File: src/rtl/pipeline_hazard_ctrl.sv
// Hazard/stall controller for a 5-stage pipeline: memory busywait, taken-branch flush, load-use bubble.
// Define HAZARD_STATS_EN to add saturating STALL_COUNT / FLUSH_COUNT outputs.
module pipeline_hazard_ctrl (
  input  logic       CLK,
  input  logic       RESET,
  input  logic       IMEM_BUSYWAIT,
  input  logic       DMEM_BUSYWAIT,
  input  logic       BRANCH_TAKEN,
  input  logic [4:0] ID_RS1,
  input  logic [4:0] ID_RS2,
  input  logic       ID_RS1_USED,
  input  logic       ID_RS2_USED,
  input  logic [4:0] EX_RD,
  input  logic       EX_MEM_READ,
  input  logic       EX_REG_WRITE_EN,
  output logic       PC_HOLD,
  output logic       IF_ID_HOLD,
  output logic       ID_EX_HOLD,
  output logic       EX_MEM_HOLD,
  output logic       MEM_WB_HOLD,
  output logic       IF_ID_FLUSH,
  output logic       ID_EX_FLUSH
`ifdef HAZARD_STATS_EN
  ,
  output logic [15:0] STALL_COUNT,
  output logic [15:0] FLUSH_COUNT
`endif
);

  typedef enum logic [1:0] {RUN, LD_STALL, MEM_WAIT} state_t;

  state_t state_reg, state_next;
  logic   pend_flush_reg, pend_flush_next;
  logic   busy, flush_req, load_use;

  assign busy      = IMEM_BUSYWAIT | DMEM_BUSYWAIT;
  assign flush_req = BRANCH_TAKEN | pend_flush_reg;
  assign load_use  = EX_MEM_READ & EX_REG_WRITE_EN & (EX_RD != 5'd0) &
                     ((ID_RS1_USED & (ID_RS1 == EX_RD)) | (ID_RS2_USED & (ID_RS2 == EX_RD)));

  always_comb begin
    PC_HOLD         = 1'b0;
    IF_ID_HOLD      = 1'b0;
    ID_EX_HOLD      = 1'b0;
    EX_MEM_HOLD     = 1'b0;
    MEM_WB_HOLD     = 1'b0;
    IF_ID_FLUSH     = 1'b0;
    ID_EX_FLUSH     = 1'b0;
    state_next      = RUN;
    pend_flush_next = pend_flush_reg;
    if (busy) begin
      // A branch resolved while frozen is remembered and squashes once memory is ready
      PC_HOLD         = 1'b1;
      IF_ID_HOLD      = 1'b1;
      ID_EX_HOLD      = 1'b1;
      EX_MEM_HOLD     = 1'b1;
      MEM_WB_HOLD     = 1'b1;
      state_next      = MEM_WAIT;
      pend_flush_next = pend_flush_reg | BRANCH_TAKEN;
    end else if (flush_req) begin
      IF_ID_FLUSH     = 1'b1;
      ID_EX_FLUSH     = 1'b1;
      pend_flush_next = 1'b0;
    end else if (load_use && state_reg != LD_STALL) begin
      PC_HOLD     = 1'b1;
      IF_ID_HOLD  = 1'b1;
      ID_EX_FLUSH = 1'b1;
      state_next  = LD_STALL;
    end
    if (!RESET) begin
      PC_HOLD     = 1'b0;
      IF_ID_HOLD  = 1'b0;
      ID_EX_HOLD  = 1'b0;
      EX_MEM_HOLD = 1'b0;
      MEM_WB_HOLD = 1'b0;
      IF_ID_FLUSH = 1'b1;
      ID_EX_FLUSH = 1'b1;
    end
  end

  always_ff @(posedge CLK or negedge RESET) begin
    if (!RESET) begin
      state_reg      <= RUN;
      pend_flush_reg <= 1'b0;
    end else begin
      state_reg      <= state_next;
      pend_flush_reg <= pend_flush_next;
    end
  end

`ifdef HAZARD_STATS_EN
  logic [1:0] cnt_inc;
  assign cnt_inc = {IF_ID_FLUSH & RESET, PC_HOLD};

  generate
    for (genvar gi = 0; gi < 2; gi++) begin : g_cnt
      logic [15:0] cnt_reg;
      always_ff @(posedge CLK or negedge RESET) begin
        if (!RESET)
          cnt_reg <= 16'd0;
        else if (cnt_inc[gi] && cnt_reg != 16'hFFFF)
          cnt_reg <= cnt_reg + 16'd1;
      end
    end
  endgenerate

  assign STALL_COUNT = g_cnt[0].cnt_reg;
  assign FLUSH_COUNT = g_cnt[1].cnt_reg;
`endif

endmodule

File: config.mk
export PLATFORM = ihp-sg13g2
export DESIGN_NAME = pipeline_hazard_ctrl
export DESIGN_NICKNAME = d
export VERILOG_FILES = /design/src/rtl/pipeline_hazard_ctrl.sv
export SDC_FILE = /design/constraint.sdc
export NUM_CORES = 1
export LEC_CHECK = 0
export BUFFER_PORTS_ARGS = -buffer_cell sg13g2_buf_2
export CORE_AREA = 24 24 87 90
export DETAILED_ROUTE_END_ITERATION = 10
export DIE_AREA = 0 0 111 114
export PLACE_DENSITY = 0.47
export SYNTH_ARGS = -nofsm -noshare
export SYNTH_HDL_FRONTEND = slang
export SYNTH_SLANG_ARGS = --single-unit
File: constraint.sdc
create_clock -name CLK -period 0.8 [get_ports CLK]
set_input_delay 0.04 -clock CLK [delete_from_list [all_inputs] [get_ports CLK]]
set_output_delay 0.04 -clock CLK [all_outputs]
set_load 0.02 [all_outputs]
File: ihp-sg13g2_excerpts/config.mk
# From ihp-sg13g2/config.mk (excerpt)
# The design's config.mk overrides what is set with ?=.
export DONT_USE_CELLS += \
sg13g2_lgcp_1 \
sg13g2_sighold \
sg13g2_slgcp_1 \
sg13g2_dfrbp_2
export IO_PLACER_V ?= Metal2
export IO_PLACER_H ?= Metal3
export MIN_ROUTING_LAYER    ?= Metal2
export MAX_ROUTING_LAYER    ?= Metal5
File: ihp-sg13g2_excerpts/tech.lef
# From ihp-sg13g2/lef/sg13g2_tech.lef (excerpt)
LAYER Metal1
  TYPE ROUTING ;
  DIRECTION HORIZONTAL ;
  PITCH 0.42 ;
  WIDTH 0.16 ;
END Metal1
LAYER Metal2
  TYPE ROUTING ;
  DIRECTION VERTICAL ;
  PITCH 0.48 ;
  WIDTH 0.20 ;
END Metal2
LAYER Metal3
  TYPE ROUTING ;
  DIRECTION HORIZONTAL ;
  PITCH 0.42 ;
  WIDTH 0.20 ;
END Metal3
LAYER Metal4
  TYPE ROUTING ;
  DIRECTION VERTICAL ;
  PITCH 0.48 ;
  WIDTH 0.20 ;
END Metal4
LAYER Metal5
  TYPE ROUTING ;
  DIRECTION HORIZONTAL ;
  PITCH 0.42 ;
  WIDTH 0.20 ;
END Metal5
# From ihp-sg13g2/lef/sg13g2_stdcell.lef (excerpt)
SITE CoreSite
  CLASS CORE ;
  SIZE 0.48 BY 3.78 ;
END CoreSite
File: ihp-sg13g2_excerpts/setRC.tcl
# From ihp-sg13g2/setRC.tcl (excerpt)
# Resistance in kohm and capacitance in pF, per um of wire. Final timing uses extracted values instead.
set_layer_rc -layer Metal2 -resistance 2.53519E-03 -capacitance 1.69121E-04
set_layer_rc -layer Metal3 -resistance 1.54329E-03 -capacitance 1.82832E-04
set_layer_rc -layer Metal4 -resistance 6.31424E-04 -capacitance 1.66454E-04
set_layer_rc -layer Metal5 -resistance 6.84051E-04 -capacitance 8.57431E-05
set_wire_rc -signal -resistance 2.07259E-03 -capacitance 1.73072E-04
set_wire_rc -clock -resistance 2.48603E-03 -capacitance 1.44812E-04
File: ihp-sg13g2_excerpts/cells.lib
/* An excerpt, not the whole library; the values are those that the flow read. It holds, for a
   selection of cell families, the type with the most total area after synthesis (run 1). Some cells
   of the worst setup path after layout (run 1) are included. Delay tables are given for some arcs
   of that path, cut to the rows and columns near its slews and loads. Of an arc's conditions, only
   those that set its delay on the path are kept. Further tables are examples, with their first few
   index points only. Other cells, attributes and tables are omitted. */
/* ihp-sg13g2/lib/sg13g2_stdcell_typ_1p20V_25C.lib */
library (sg13g2_stdcell_typ_1p20V_25C) {
  delay_model : table_lookup;
  capacitive_load_unit (1,pf);
  leakage_power_unit : "1pW";
  time_unit : "1ns";
  voltage_unit : "1V";
  nom_temperature : 25;
  nom_voltage : 1.2;
  operating_conditions (sg13g2_stdcell_typ_1p20V_25C) {
    process : 1;
    temperature : 25;
    voltage : 1.2;
  }
  lu_table_template (TIMING_DELAY_7x7ds1) {
    variable_1 : input_net_transition;
    variable_2 : total_output_net_capacitance;
  }
  power_lut_template (passive_POWER_7x1ds1) {
    variable_1 : input_transition_time;
  }
  cell (sg13g2_a221oi_1) {
    area : 14.5152;
    pin (Y) {
      direction : "output";
      function : "!((A1*A2)+(B1*B2)+C1)";
      max_capacitance : 0.3;
      timing () {
        related_pin : "A1";
        timing_sense : negative_unate;
        timing_type : combinational;
        when : "(A2 * B1 * !B2 * !C1)";
        cell_rise (TIMING_DELAY_7x7ds1) {
          index_1 ("0.0186, 0.0966");
          index_2 ("0.001, 0.0234");
          values ( \
            "0.10679, 0.30735", \
            "0.135137, 0.3378" \
          );
        }
      }
    }
    pin (A1) {
      direction : "input";
      capacitance : 0.00296655;
    }
    pin (A2) {
      direction : "input";
      capacitance : 0.00300247;
    }
    pin (B1) {
      direction : "input";
      capacitance : 0.00292453;
    }
    pin (B2) {
      direction : "input";
      capacitance : 0.00302059;
    }
    pin (C1) {
      direction : "input";
      capacitance : 0.0028559;
    }
  }
  cell (sg13g2_buf_2) {
    area : 9.072;
    pin (X) {
      direction : "output";
      function : "A";
      max_capacitance : 0.6;
      timing () {
        related_pin : "A";
        timing_sense : positive_unate;
        timing_type : combinational;
        cell_rise (TIMING_DELAY_7x7ds1) {
          index_1 ("0.0966, 0.174");
          index_2 ("0.001, 0.0468");
          values ( \
            "0.0935084, 0.164723", \
            "0.117733, 0.190429" \
          );
        }
      }
    }
    pin (A) {
      direction : "input";
      capacitance : 0.00261926;
    }
  }
  cell (sg13g2_dfrbpq_1) {
    area : 48.9888;
    cell_leakage_power : 510.516;
    pin (Q) {
      direction : "output";
      function : "IQ";
      max_capacitance : 0.3;
      timing () {
        related_pin : "CLK";
        timing_sense : non_unate;
        timing_type : rising_edge;
        cell_rise (TIMING_DELAY_7x7ds1) {
          index_1 ("0.0186, 0.0966, 0.174");
          index_2 ("0.001, 0.0234");
          values ( \
            "0.156312, 0.221556", \
            "0.193883, 0.259702", \
            "0.219552, 0.28525" \
          );
        }
      }
    }
    pin (CLK) {
      direction : "input";
      capacitance : 0.00276968;
      internal_power () {
        rise_power (passive_POWER_7x1ds1) {
          index_1 ("0.0186, 0.0966");
          values ( \
            "0.0110468, 0.0106605" \
          );
        }
      }
    }
    pin (D) {
      direction : "input";
      capacitance : 0.00141962;
    }
    pin (RESET_B) {
      direction : "input";
      capacitance : 0.00508666;
    }
    ff (IQ,IQN) {
      clear : "RESET_B'";
      clocked_on : "CLK";
      next_state : "D";
    }
  }
  cell (sg13g2_inv_1) {
    area : 5.4432;
    cell_leakage_power : 63.0032;
    pin (Y) {
      direction : "output";
      function : "!(A)";
      max_capacitance : 0.3;
      timing () {
        related_pin : "A";
        timing_sense : negative_unate;
        timing_type : combinational;
        cell_fall (TIMING_DELAY_7x7ds1) {
          index_1 ("0.0186, 0.0966");
          index_2 ("0.001, 0.0234");
          values ( \
            "0.0198838, 0.0721482", \
            "0.0396842, 0.11785" \
          );
        }
      }
    }
    pin (A) {
      direction : "input";
      capacitance : 0.00286745;
    }
  }
  cell (sg13g2_nand3_1) {
    area : 9.072;
    pin (Y) {
      direction : "output";
      function : "!(A*B*C)";
      max_capacitance : 0.3;
      timing () {
        related_pin : "A";
        timing_sense : negative_unate;
        timing_type : combinational;
        cell_fall (TIMING_DELAY_7x7ds1) {
          index_1 ("0.0966, 0.174, 0.3294");
          index_2 ("0.001, 0.0234, 0.039");
          values ( \
            "0.0694206, 0.217081, 0.310674", \
            "0.0856332, 0.252329, 0.347774", \
            "0.108146, 0.311207, 0.416124" \
          );
        }
      }
    }
    pin (A) {
      direction : "input";
      capacitance : 0.00287977;
    }
    pin (B) {
      direction : "input";
      capacitance : 0.00300949;
    }
    pin (C) {
      direction : "input";
      capacitance : 0.00297917;
    }
  }
  cell (sg13g2_nor4_2) {
    area : 21.7728;
    cell_leakage_power : 199.535;
    pin (Y) {
      direction : "output";
      function : "!(A+B+C+D)";
      max_capacitance : 0.6;
    }
    pin (A) {
      direction : "input";
      capacitance : 0.00575888;
    }
    pin (B) {
      direction : "input";
      capacitance : 0.00571716;
    }
    pin (C) {
      direction : "input";
      capacitance : 0.00567206;
    }
    pin (D) {
      direction : "input";
      capacitance : 0.00553397;
    }
  }
  cell (sg13g2_o21ai_1) {
    area : 9.072;
    pin (Y) {
      direction : "output";
      function : "!((A1+A2)*B1)";
      max_capacitance : 0.3;
      timing () {
        related_pin : "A1";
        timing_sense : negative_unate;
        timing_type : combinational;
        cell_rise (TIMING_DELAY_7x7ds1) {
          index_1 ("0.0186, 0.0966");
          index_2 ("0.001, 0.0234");
          values ( \
            "0.0668415, 0.223627", \
            "0.0953483, 0.256032" \
          );
        }
      }
    }
    pin (A1) {
      direction : "input";
      capacitance : 0.00337155;
    }
    pin (A2) {
      direction : "input";
      capacitance : 0.0033406;
    }
    pin (B1) {
      direction : "input";
      capacitance : 0.00320963;
    }
  }
  cell (sg13g2_xor2_1) {
    area : 14.5152;
    cell_leakage_power : 184.817;
    pin (X) {
      direction : "output";
      function : "(A^B)";
      max_capacitance : 0.3;
    }
    pin (A) {
      direction : "input";
      capacitance : 0.00574527;
    }
    pin (B) {
      direction : "input";
      capacitance : 0.00513561;
    }
  }
}
# ---- Cells and area after synthesis (run 1), for the excerpt's cell types
# lib_cell n area_um2
set synth_cells_by_type {}
lappend synth_cells_by_type {dfrbpq_1 3 147.0}
lappend synth_cells_by_type {xor2_1 8 116.1}
lappend synth_cells_by_type {nor4_2 2 43.5}
lappend synth_cells_by_type {inv_1 5 27.2}
lappend synth_cells_by_type {nand3_1 2 18.1}
lappend synth_cells_by_type {o21ai_1 2 18.1}
lappend synth_cells_by_type {a221oi_1 1 14.5}
lappend synth_cells_by_type {{other types (8)} 18 157.8}
lappend synth_cells_by_type {{all cells} 41 542.5}

# ---- Cell delays on the worst setup path of the routed design (run 1)
# Extracted parasitics: loads include the wires, and delays are computed at the effective capacitance, not at the whole load.
dict set report layout_path_start {
  kind {register to output}
  launch_clock_arrival_ns 0.1347
}
# lib_cell pins edge_in_out input_wire_delay_ns input_transition_ns load_pF arc_delay_ns t_out_ns
set layout_path_arcs {}
lappend layout_path_arcs {dfrbpq_1 CLK->Q rise->rise 0.0000 0.0291 0.0032 0.1676 0.3023}
lappend layout_path_arcs {inv_1 A->Y rise->fall 0.0000 0.0248 0.0038 0.0282 0.3305}
lappend layout_path_arcs {a221oi_1 A1->Y fall->rise 0.0000 0.0189 0.0074 0.1645 0.4950}
lappend layout_path_arcs {nand3_1 A->Y rise->fall 0.0001 0.1569 0.0050 0.1109 0.6060}
lappend layout_path_arcs {o21ai_1 A1->Y fall->rise 0.0000 0.0854 0.0089 0.1476 0.7537}
lappend layout_path_arcs {buf_2 A->X rise->rise 0.0001 0.1266 0.0247 0.1399 0.8937}
dict set report layout_capture {
  t_arrival_ns 0.8941
  t_required_ns 0.7600
  path_slack_ns -0.1341
}

==> results of run 1 <==
-- placed cells by master (no fill, tap or decap), drive strengths merged, types with 2 or more instances in the layout --
cell type and count:
inv 6, nand2 3, nor2 5, nand3 2
xor2 8, nor4 3, dfrbpq 3, and2 2
xnor2 2, buf 35, o21ai 2
-- area by class of cell --
type / instances / area share (%)
multi-input cells: 30 / 41.51
repair buffers: 32 / 33.98
flip-flops and latches: 3 / 17.42
clock buffers: 3 / 3.226
inverters: 5 / 3.226
clock inverters: 1 / 0.6452
-- stage by stage --
step	area, um2	setup TNS, ns
2_1_floorplan	542.5	-0.1214
3_3_place_gp	807.4	-0.05508
3_5_place_dp	807.4	-0.1261
4_1_cts	840.1	-0.4925
5_1_grt	843.7	-0.7842
6_report	843.7	-0.3908
-- how the worst max path moves through the flow --
stage | to | cells past startpoint
after global routing | IF_ID_HOLD | 5
after floorplan | PC_HOLD | 5
after detailed placement | IF_ID_HOLD | 6
final | IF_ID_HOLD | 5
after global placement | IF_ID_HOLD | 6
after CTS | IF_ID_HOLD | 5
-- what timing repair did --
item | CTS | global route
gates resized for setup | 0 | 1
endpoints found under the hold margin | 0 | 0
pin swaps | 0 | 3
setup endpoints to repair | 3 | 5
hold buffers | 0 | 0
-- power by group through the flow --
stage | Clock [uW] | Sequential, uW | Combinational (uW)
floorplan | 0 | 207 | 66.7
global placement | 0 | 207 | 136
detailed placement | 0 | 207 | 138
CTS | 127 | 206 | 138
global route | 145 | 206 | 150
finish | 123 | 206 | 137
-- worst register-to-register path, stage delays in order, from the launching register on --
cell and delay, ns:
dfrbpq_1 0.17, inv_1 0.03, a221oi_1 0.16, buf_1 0.12
nand3_1 0.08, nor2_1 0.06
-- cell families (layout without fill, tap and decap cells) --
kind of cell	count (synthesis)	in the layout	share of synthesized area [%]
AO/OA/AOI/OAI	4	4	8.020
XOR/XNOR	10	10	26.76
buffers and inverters	8	41	9.031
flip-flops	3	3	27.09
AND/OR/NAND/NOR	16	16	29.10
-- per-layer routing --
metal	track usage (%)	vias up	routed length, um
Metal1	-	198	-
Metal2	5.206	135	946
Metal3	3.495	0	912
Metal4	0	0	0
Metal5	0	-	0
==> results.json, run 1 <==
{
  "cp-end-kind": "output pin",
  "drt_iter0_drc": 33,
  "r2r_slack_ns": 0.06,
  "routed_wl_mm": 1.858,
  "ys.warnings.count": 1,
  "num_rows": 16,
  "power.switching_uw": 115.4,
  "hold_ws_ns": 0.1091,
  "arrival_ns": 0.89,
  "largest_reg_flops": 2,
  "p_comb_share_pct": 29.4,
  "seqCellArea_um2": 147.0,
  "cts.sinks": 3,
  "htreeDepth": 1,
  "slew-limit-headroom_pct": 93.74,
  "synthTopCellsByArea": "dfrbpq_1 (27%), xor2_1 (21%), nor4_2 (8.0%), nor2_1 (6.7%), xnor2_1 (5.4%)",
  "path_cells": "inv_1, a221oi_1, nand3_1, o21ai_1, buf_2",
  "die_x_um": 111,
  "numCtsBuffers": 3,
  "max_stage_delay_ns": 0.17,
  "worst-path-buf-inv": 2,
  "avgSynthCellArea_um2": 13.23,
  "grt_pass1_wl_mm": 2.628,
  "first_pass_iters": 2,
  "ys_ff_latch": 3,
  "slowest_stage": "dfrbpq_1",
  "totalPowerFinal_uw": 465.7,
  "syn_nets": 65,
  "cap_violations": 0,
  "critPathMaxFanout": 2,
  "p_leak_uw": 0.1859,
  "cp.required_ns": 0.76,
  "setup_slack_ns": -0.1341,
  "post-cts-setup-buffers": 0,
  "min_period_over_period_pct": 116.8,
  "multi_input_area_um2": 350.2,
  "vias": 333,
  "grt_pass1_vias": 396,
  "yosysTopAreaCellShare_pct": 27.09,
  "hold_viol_final": 0,
  "pwr-share-seq_pct": 44.2,
  "gp_congestion": 0.5263,
  "critPathLaunchType": "flip-flop",
  "synthesis.area_um2": 542.5,
  "antenna_found_initial": 0,
  "critPathLaunch": "state_reg[1]",
  "yosys_most_used_dff": "dfrbpq_1",
  "p_sw_share_pct": 24.77,
  "postSynthCellCount": 41,
  "drc": 0,
  "max_freq_ghz": 1.071,
  "yosysUniqueCellTypes": 15,
  "cts_tree": "done",
  "io_buffers": 30,
  "coreArea_um2": 3803,
  "path_clk_slew_ns": 0.03,
  "slew_viol_final": 0,
  "powerDensity_nw_per_um2": 552.0,
  "fp.dieH_um": 114,
  "r2r_start": "state_reg[1]",
  "overflow": 0,
  "fin_worst_skew_ns": 0.002233,
  "min_period_ns": 0.9341,
  "post_drt_wl_per_cell_um": 25.11,
  "finalSetupViolCount": 3,
  "fillerInstances": 291,
  "final_util_pct": 22.19,
  "hold_class": "input pin to asynchronous set/reset pin",
  "ant_nets": 0,
  "drive_above_1_share_pct": 48.65,
  "io_pins": 31,
  "drv_fanout": 0,
  "finalNetCount": 99,
  "cts_buffer_depth": 2,
  "ys_seq_area_share_pct": 27.09,
  "diodes": 0,
  "peakVddDrop_v": 0.001534,
  "synth_top_area_cell": "dfrbpq_1",
  "track_usage_pct": 2.120,
  "synth_most_common_cell": "xor2_1",
  "crit_family": "compound AO/OA/AOI/OAI gates",
  "r2r_end": "state_reg[0]",
  "routed_via_density": 4.500,
  "syn_to_final_growth_pct": 55.52,
  "stdcell_count": 74,
  "post-place-ws_ns": -0.06233,
  "clkPwrFrac_pct": 26.4,
  "worstMarginPinSlew_ns": 0.1569,
  "clock_latency_ns": 0.13,
  "intPower_uw": 350.1,
  "synthTopCellsByCount": "xor2_1 (8), inv_1 (5), nor2_1 (5)",
  "r2r_cells": 5,
  "grt_max_degree": 7,
  "initial_utilization_pct": 14.27,
  "crit_type": "flip-flop to output pin",
  "clock_tree.root_cell": "buf_2",
  "status": "complete, but fails checks",
  "violations": "negative setup slack",
  "dieArea_um2": 12650,
  "place_inst": 70,
  "n_tap_cell": 0,
  "rsz0062_at_grt": "yes"
}
Power figures use the tool's default switching activity.
==> run 2: changes to the inputs <==
- BUFFER_PORTS_ARGS: -buffer_cell sg13g2_buf_2 -> -buffer_cell sg13g2_buf_4
==> run 2 against run 1 <==
Effect of this change: the flow still finishes with violations (negative setup slack); die area stayed put; final cell count is 4.1% higher; count of clock-buffer cells in the layout stayed put; critical endpoint unchanged; largest power group unchanged; highest routed layer is now Metal4; clock skew is 0.0011 ns lower; critical path type unchanged.
==> results.json, run 2 (synthesized netlist as in run 1, its figures left out) <==
{
  "status": "complete, but fails checks",
  "violations": "negative setup slack",
  "critPathMaxFanout": 2,
  "overflow": 0,
  "setup_slack_ns": -0.1736,
  "post_drt_wl_per_cell_um": 24.66,
  "stdcell_count": 77,
  "coreArea_um2": 3803,
  "path_clk_slew_ns": 0.03,
  "hold_viol_final": 0,
  "cts_buffer_depth": 2,
  "fp.dieH_um": 114,
  "slowest_stage": "a221oi_1",
  "p_leak_uw": 0.1784,
  "drc": 0,
  "vias": 360,
  "hold_class": "input pin to asynchronous set/reset pin",
  "numCtsBuffers": 3,
  "cap_violations": 0,
  "r2r_end": "state_reg[0]",
  "dpl_cell_area_um2": 978.0,
  "die_x_um": 111,
  "layout_commonest_cell": "buf_4",
  "clock_latency_ns": 0.13,
  "cp.required_ns": 0.76,
  "finalSetupViolCount": 4,
  "routed_wl_mm": 1.899,
  "io_pins": 31,
  "cts.sinks": 3,
  "ctsHoldBuffers": 0,
  "grt_pass1_vias": 425,
  "drv_fanout": 0,
  "clkPwrFrac_pct": 24.7,
  "cts_tree": "done",
  "largest_reg_flops": 2,
  "powerDensity_nw_per_um2": 491.2,
  "p_comb_share_pct": 34.7,
  "initial_utilization_pct": 14.27,
  "r2r_slack_ns": -0.04,
  "syn_to_final_growth_pct": 89.97,
  "place_inst": 71,
  "r2r_cells": 6,
  "worstMarginPinSlew_ns": 0.1701,
  "crit_type": "flip-flop to output pin",
  "gp_congestion": 0.5067,
  "num_rows": 16,
  "min_period_over_period_pct": 121.7,
  "ant_nets": 0,
  "drive_above_1_share_pct": 48.05,
  "slew-limit-headroom_pct": 93.22,
  "power.switching_uw": 119.2,
  "min_period_ns": 0.9736,
  "antenna_found_initial": 0,
  "rsz0062_at_grt": "yes",
  "critPathLaunchType": "flip-flop",
  "cp-end-kind": "output pin",
  "first_pass_iters": 2,
  "max_stage_delay_ns": 0.18,
  "arrival_ns": 0.93,
  "clock_tree.root_cell": "buf_2",
  "path_cells": "inv_1, a221oi_1, nand3_1, o21ai_1, buf_4",
  "p_sw_share_pct": 23.54,
  "routed_via_density": 4.675,
  "diodes": 0,
  "pwr-share-seq_pct": 40.7,
  "intPower_uw": 386.9,
  "grt_pass1_wl_mm": 2.750,
  "fin_worst_skew_ns": 0.001097,
  "htreeDepth": 1,
  "peakVddDrop_v": 0.002791,
  "final_cell_mix": "buf_4 (30), xor2_1 (8), inv_1 (6)",
  "grt_max_degree": 7,
  "n_tap_cell": 0,
  "max_freq_ghz": 1.027,
  "stdcell_area_um2": 1031,
  "io_buffers": 30,
  "dieArea_um2": 12650,
  "slew_viol_final": 0,
  "finalNetCount": 102,
  "drt_iter0_drc": 15,
  "r2r_start": "state_reg[1]",
  "place_hpwl_mm": 1.734,
  "track_usage_pct": 2.194
}
-- run 2: routing by layer --
metal   GRT usage, %  routed length [um]  up-vias
Metal3         3.694                 955        2
Metal4             0                   2        0
Metal5             0                   0        -
Metal2         5.283                 941      154
Metal1             -                   -      204
-- run 2: worst max-delay path by stage --
| stage | from | slack (ns) | end |
|---|---|---|---|
| finish | state_reg[1] | -0.17 | IF_ID_HOLD |
| global route | state_reg[1] | -0.27 | IF_ID_HOLD |
| CTS | state_reg[1] | -0.20 | IF_ID_HOLD |
| detailed placement | EX_RD[4] | -0.09 | IF_ID_HOLD |
| global placement | EX_RD[4] | -0.06 | PC_HOLD |
| floorplan | state_reg[1] | -0.12 | PC_HOLD |
-- run 2: power by group through the flow --
stage	Sequential, uW	Combinational [uW]	Clock [uW]
CTS	206	176	127
global route	206	191	138
finish	206	175	125
global placement	207	173	0
detailed placement	207	174	0
floorplan	207	66.7	0
-- run 2: what timing repair did --
action                                  in CTS  in global routing
setup buffers                                1                  2
gates resized for setup                      0                  2
endpoints found under the setup margin       3                  5
pin swaps                                    0                  2
-- run 2: critical path: cells and delay by family (launching register included) --
family	cells	cell delay (ns)
compound gates	2	0.33
buf+inv	2	0.18
flops	1	0.17
simple gates	1	0.12
-- run 2: layout make-up --
| cell class | count | area [um2] |
|---|---|---|
| Fill cell | 277 | 2772 |
| Timing Repair Buffer | 35 | 473.6 |
| Multi-Input combinational cell | 30 | 350.2 |
| Sequential cell | 3 | 147.0 |
| Clock buffer | 3 | 27.22 |
| Inverter | 5 | 27.22 |
| Clock inverter | 1 | 5.443 |
-- run 2: metrics by stage --
stage	total power, uW	util, %	hold slack (ns)	setup TNS [ns]	setup WS, ns
floorplan	273.7	-	0.1370	-0.1214	-0.1214
global placement	380.0	25.72	0.2364	-0.1310	-0.05632
detailed placement	380.7	25.72	0.2356	-0.1837	-0.08555
CTS	507.8	26.77	0.09559	-0.6023	-0.1977
global route	535.1	27.10	0.08885	-0.8549	-0.2670
finish	506.3	27.10	0.09625	-0.5408	-0.1736
==> run 3: changes to the inputs <==
- MAX_ROUTING_LAYER: not set -> Metal4
==> run 3 against run 2 <==
Effect of this change: clock power is essentially flat; final cell count is the same; critical path depth is the same; largest cell class unchanged; the run still ends with negative setup slack unresolved.
==> results.json, run 3 (synthesized netlist as in run 1, its figures left out) <==
{
  "slew-limit-headroom_pct": 93.22,
  "fillerInstances": 277,
  "pwr-share-seq_pct": 40.7,
  "worst-path-buf-inv": 2,
  "hold_viol_final": 0,
  "hold_class": "input pin to asynchronous set/reset pin",
  "drt_iter0_drc": 20,
  "cts_tree": "done",
  "num_rows": 16,
  "coreArea_um2": 3803,
  "cp-end-kind": "output pin",
  "clock_latency_ns": 0.13,
  "ant_nets": 0,
  "worstMarginPinSlew_ns": 0.1699,
  "largest_reg_flops": 2,
  "drc": 0,
  "dpl_cell_area_um2": 978.0,
  "fp.dieH_um": 114,
  "arrival_ns": 0.93,
  "vias": 359,
  "routed_wl_mm": 1.893,
  "routed_via_density": 4.662,
  "min_period_ns": 0.9731,
  "status": "complete, but fails checks",
  "violations": "negative setup slack",
  "grt_pass1_vias": 425,
  "post_drt_wl_per_cell_um": 24.58,
  "ctsHoldBuffers": 0,
  "stdcell_count": 77,
  "diodes": 0,
  "io_buffers": 30,
  "layout_commonest_cell": "buf_4",
  "dieArea_um2": 12650,
  "syn_to_final_growth_pct": 89.97,
  "power.switching_uw": 119.6,
  "place_hpwl_mm": 1.734,
  "final_util_pct": 27.10,
  "crit_family": "compound AO/OA/AOI/OAI gates",
  "drive_above_1_share_pct": 48.05,
  "min_period_over_period_pct": 121.6,
  "drv_fanout": 0,
  "initial_utilization_pct": 14.27,
  "max_freq_ghz": 1.028,
  "max_stage_delay_ns": 0.17,
  "path_cells": "inv_1, a221oi_1, nand3_1, o21ai_1, buf_4",
  "stdcell_area_um2": 1031,
  "crit_type": "flip-flop to output pin",
  "cts.sinks": 3,
  "clkPwrFrac_pct": 24.7,
  "powerDensity_nw_per_um2": 491.6,
  "critPathMaxFanout": 2,
  "overflow": 0,
  "gp_congestion": 0.6290,
  "cap_violations": 0,
  "slowest_stage": "dfrbpq_1",
  "numCtsBuffers": 3,
  "finalSetupViolCount": 4,
  "rsz0062_at_grt": "yes",
  "final_cell_mix": "buf_4 (30), xor2_1 (8), inv_1 (6)",
  "io_pins": 31,
  "path_clk_slew_ns": 0.03,
  "hold_ws_ns": 0.09557,
  "p_sw_share_pct": 23.60,
  "first_pass_iters": 2,
  "htreeDepth": 1,
  "cts_buffer_depth": 2,
  "fin_worst_skew_ns": 0.001488,
  "die_x_um": 111,
  "grt_pass1_wl_mm": 2.772,
  "clock_tree.root_cell": "buf_2",
  "setup_slack_ns": -0.1731,
  "p_leak_uw": 0.1784,
  "intPower_uw": 386.9,
  "p_comb_share_pct": 34.6,
  "grt_max_degree": 7,
  "slew_viol_final": 0,
  "n_tap_cell": 0,
  "peakVddDrop_v": 0.002792,
  "cp.required_ns": 0.76,
  "track_usage_pct": 3.067,
  "finalNetCount": 102,
  "antenna_found_initial": 0,
  "post-place-ws_ns": -0.08555,
  "critPathLaunchType": "flip-flop",
  "place_inst": 71
}
==> run 3: power by group through the flow <==
stage	registers [uW]	clock network, uW	logic [uW]
floorplan	207	0	66.7
finish	206	125	175
global placement	207	0	173
CTS	206	127	176
detailed placement	207	0	174
global route	206	138	191
==> run 3: per-layer routing <==
layer | share of wire, % | vias to the layer above | GRT usage, % | routed length, um
Metal4 | 0 | 0 | 0 | 0
Metal1 | - | 204 | - | -
Metal5 | 0 | - | - | 0
Metal3 | 51 | 0 | 3.694 | 962
Metal2 | 49 | 155 | 5.283 | 930
==> run 3: worst paths after layout <==
path | from | endpoint | depth (start not counted) | slack (ns)
worst max-delay path | state_reg[1] | IF_ID_HOLD | 5 | -0.17
worst min-delay path | RESET | pend_flush_reg | 1 | 0.1
worst max register to register | state_reg[1] | state_reg[0] | 6 | -0.03
worst min register to register | pend_flush_reg | pend_flush_reg | 4 | 0.45
max in group asynchronous | RESET | state_reg[0] | 1 | 0.68
min in group CLK | DMEM_BUSYWAIT | state_reg[0] | 4 | 0.14
==> run 3: what timing repair did <==
item,4_1_cts,5_1_grt
pin swaps,0,2
resized for setup,0,2
hold endpoints to repair,0,0
setup buffers,1,2
setup endpoints to repair,3,5
==> run 3: cell type report <==
class	instances	area, um2	area share [%]
Multi-Input combinational cell	30	350.2	33.98
Sequential cell	3	147.0	14.26
Clock inverter	1	5.443	0.5282
Inverter	5	27.22	2.641
Clock buffer	3	27.22	2.641
Timing Repair Buffer	35	473.6	45.95
==> run 3: stage by stage <==
stage / total power (uW) / setup TNS [ns]
after floorplan: 273.7 / -0.1214
after global placement: 380.0 / -0.1310
after detailed placement: 380.7 / -0.1837
after CTS: 507.8 / -0.6023
after global routing: 535.1 / -0.8549
final: 506.7 / -0.5384
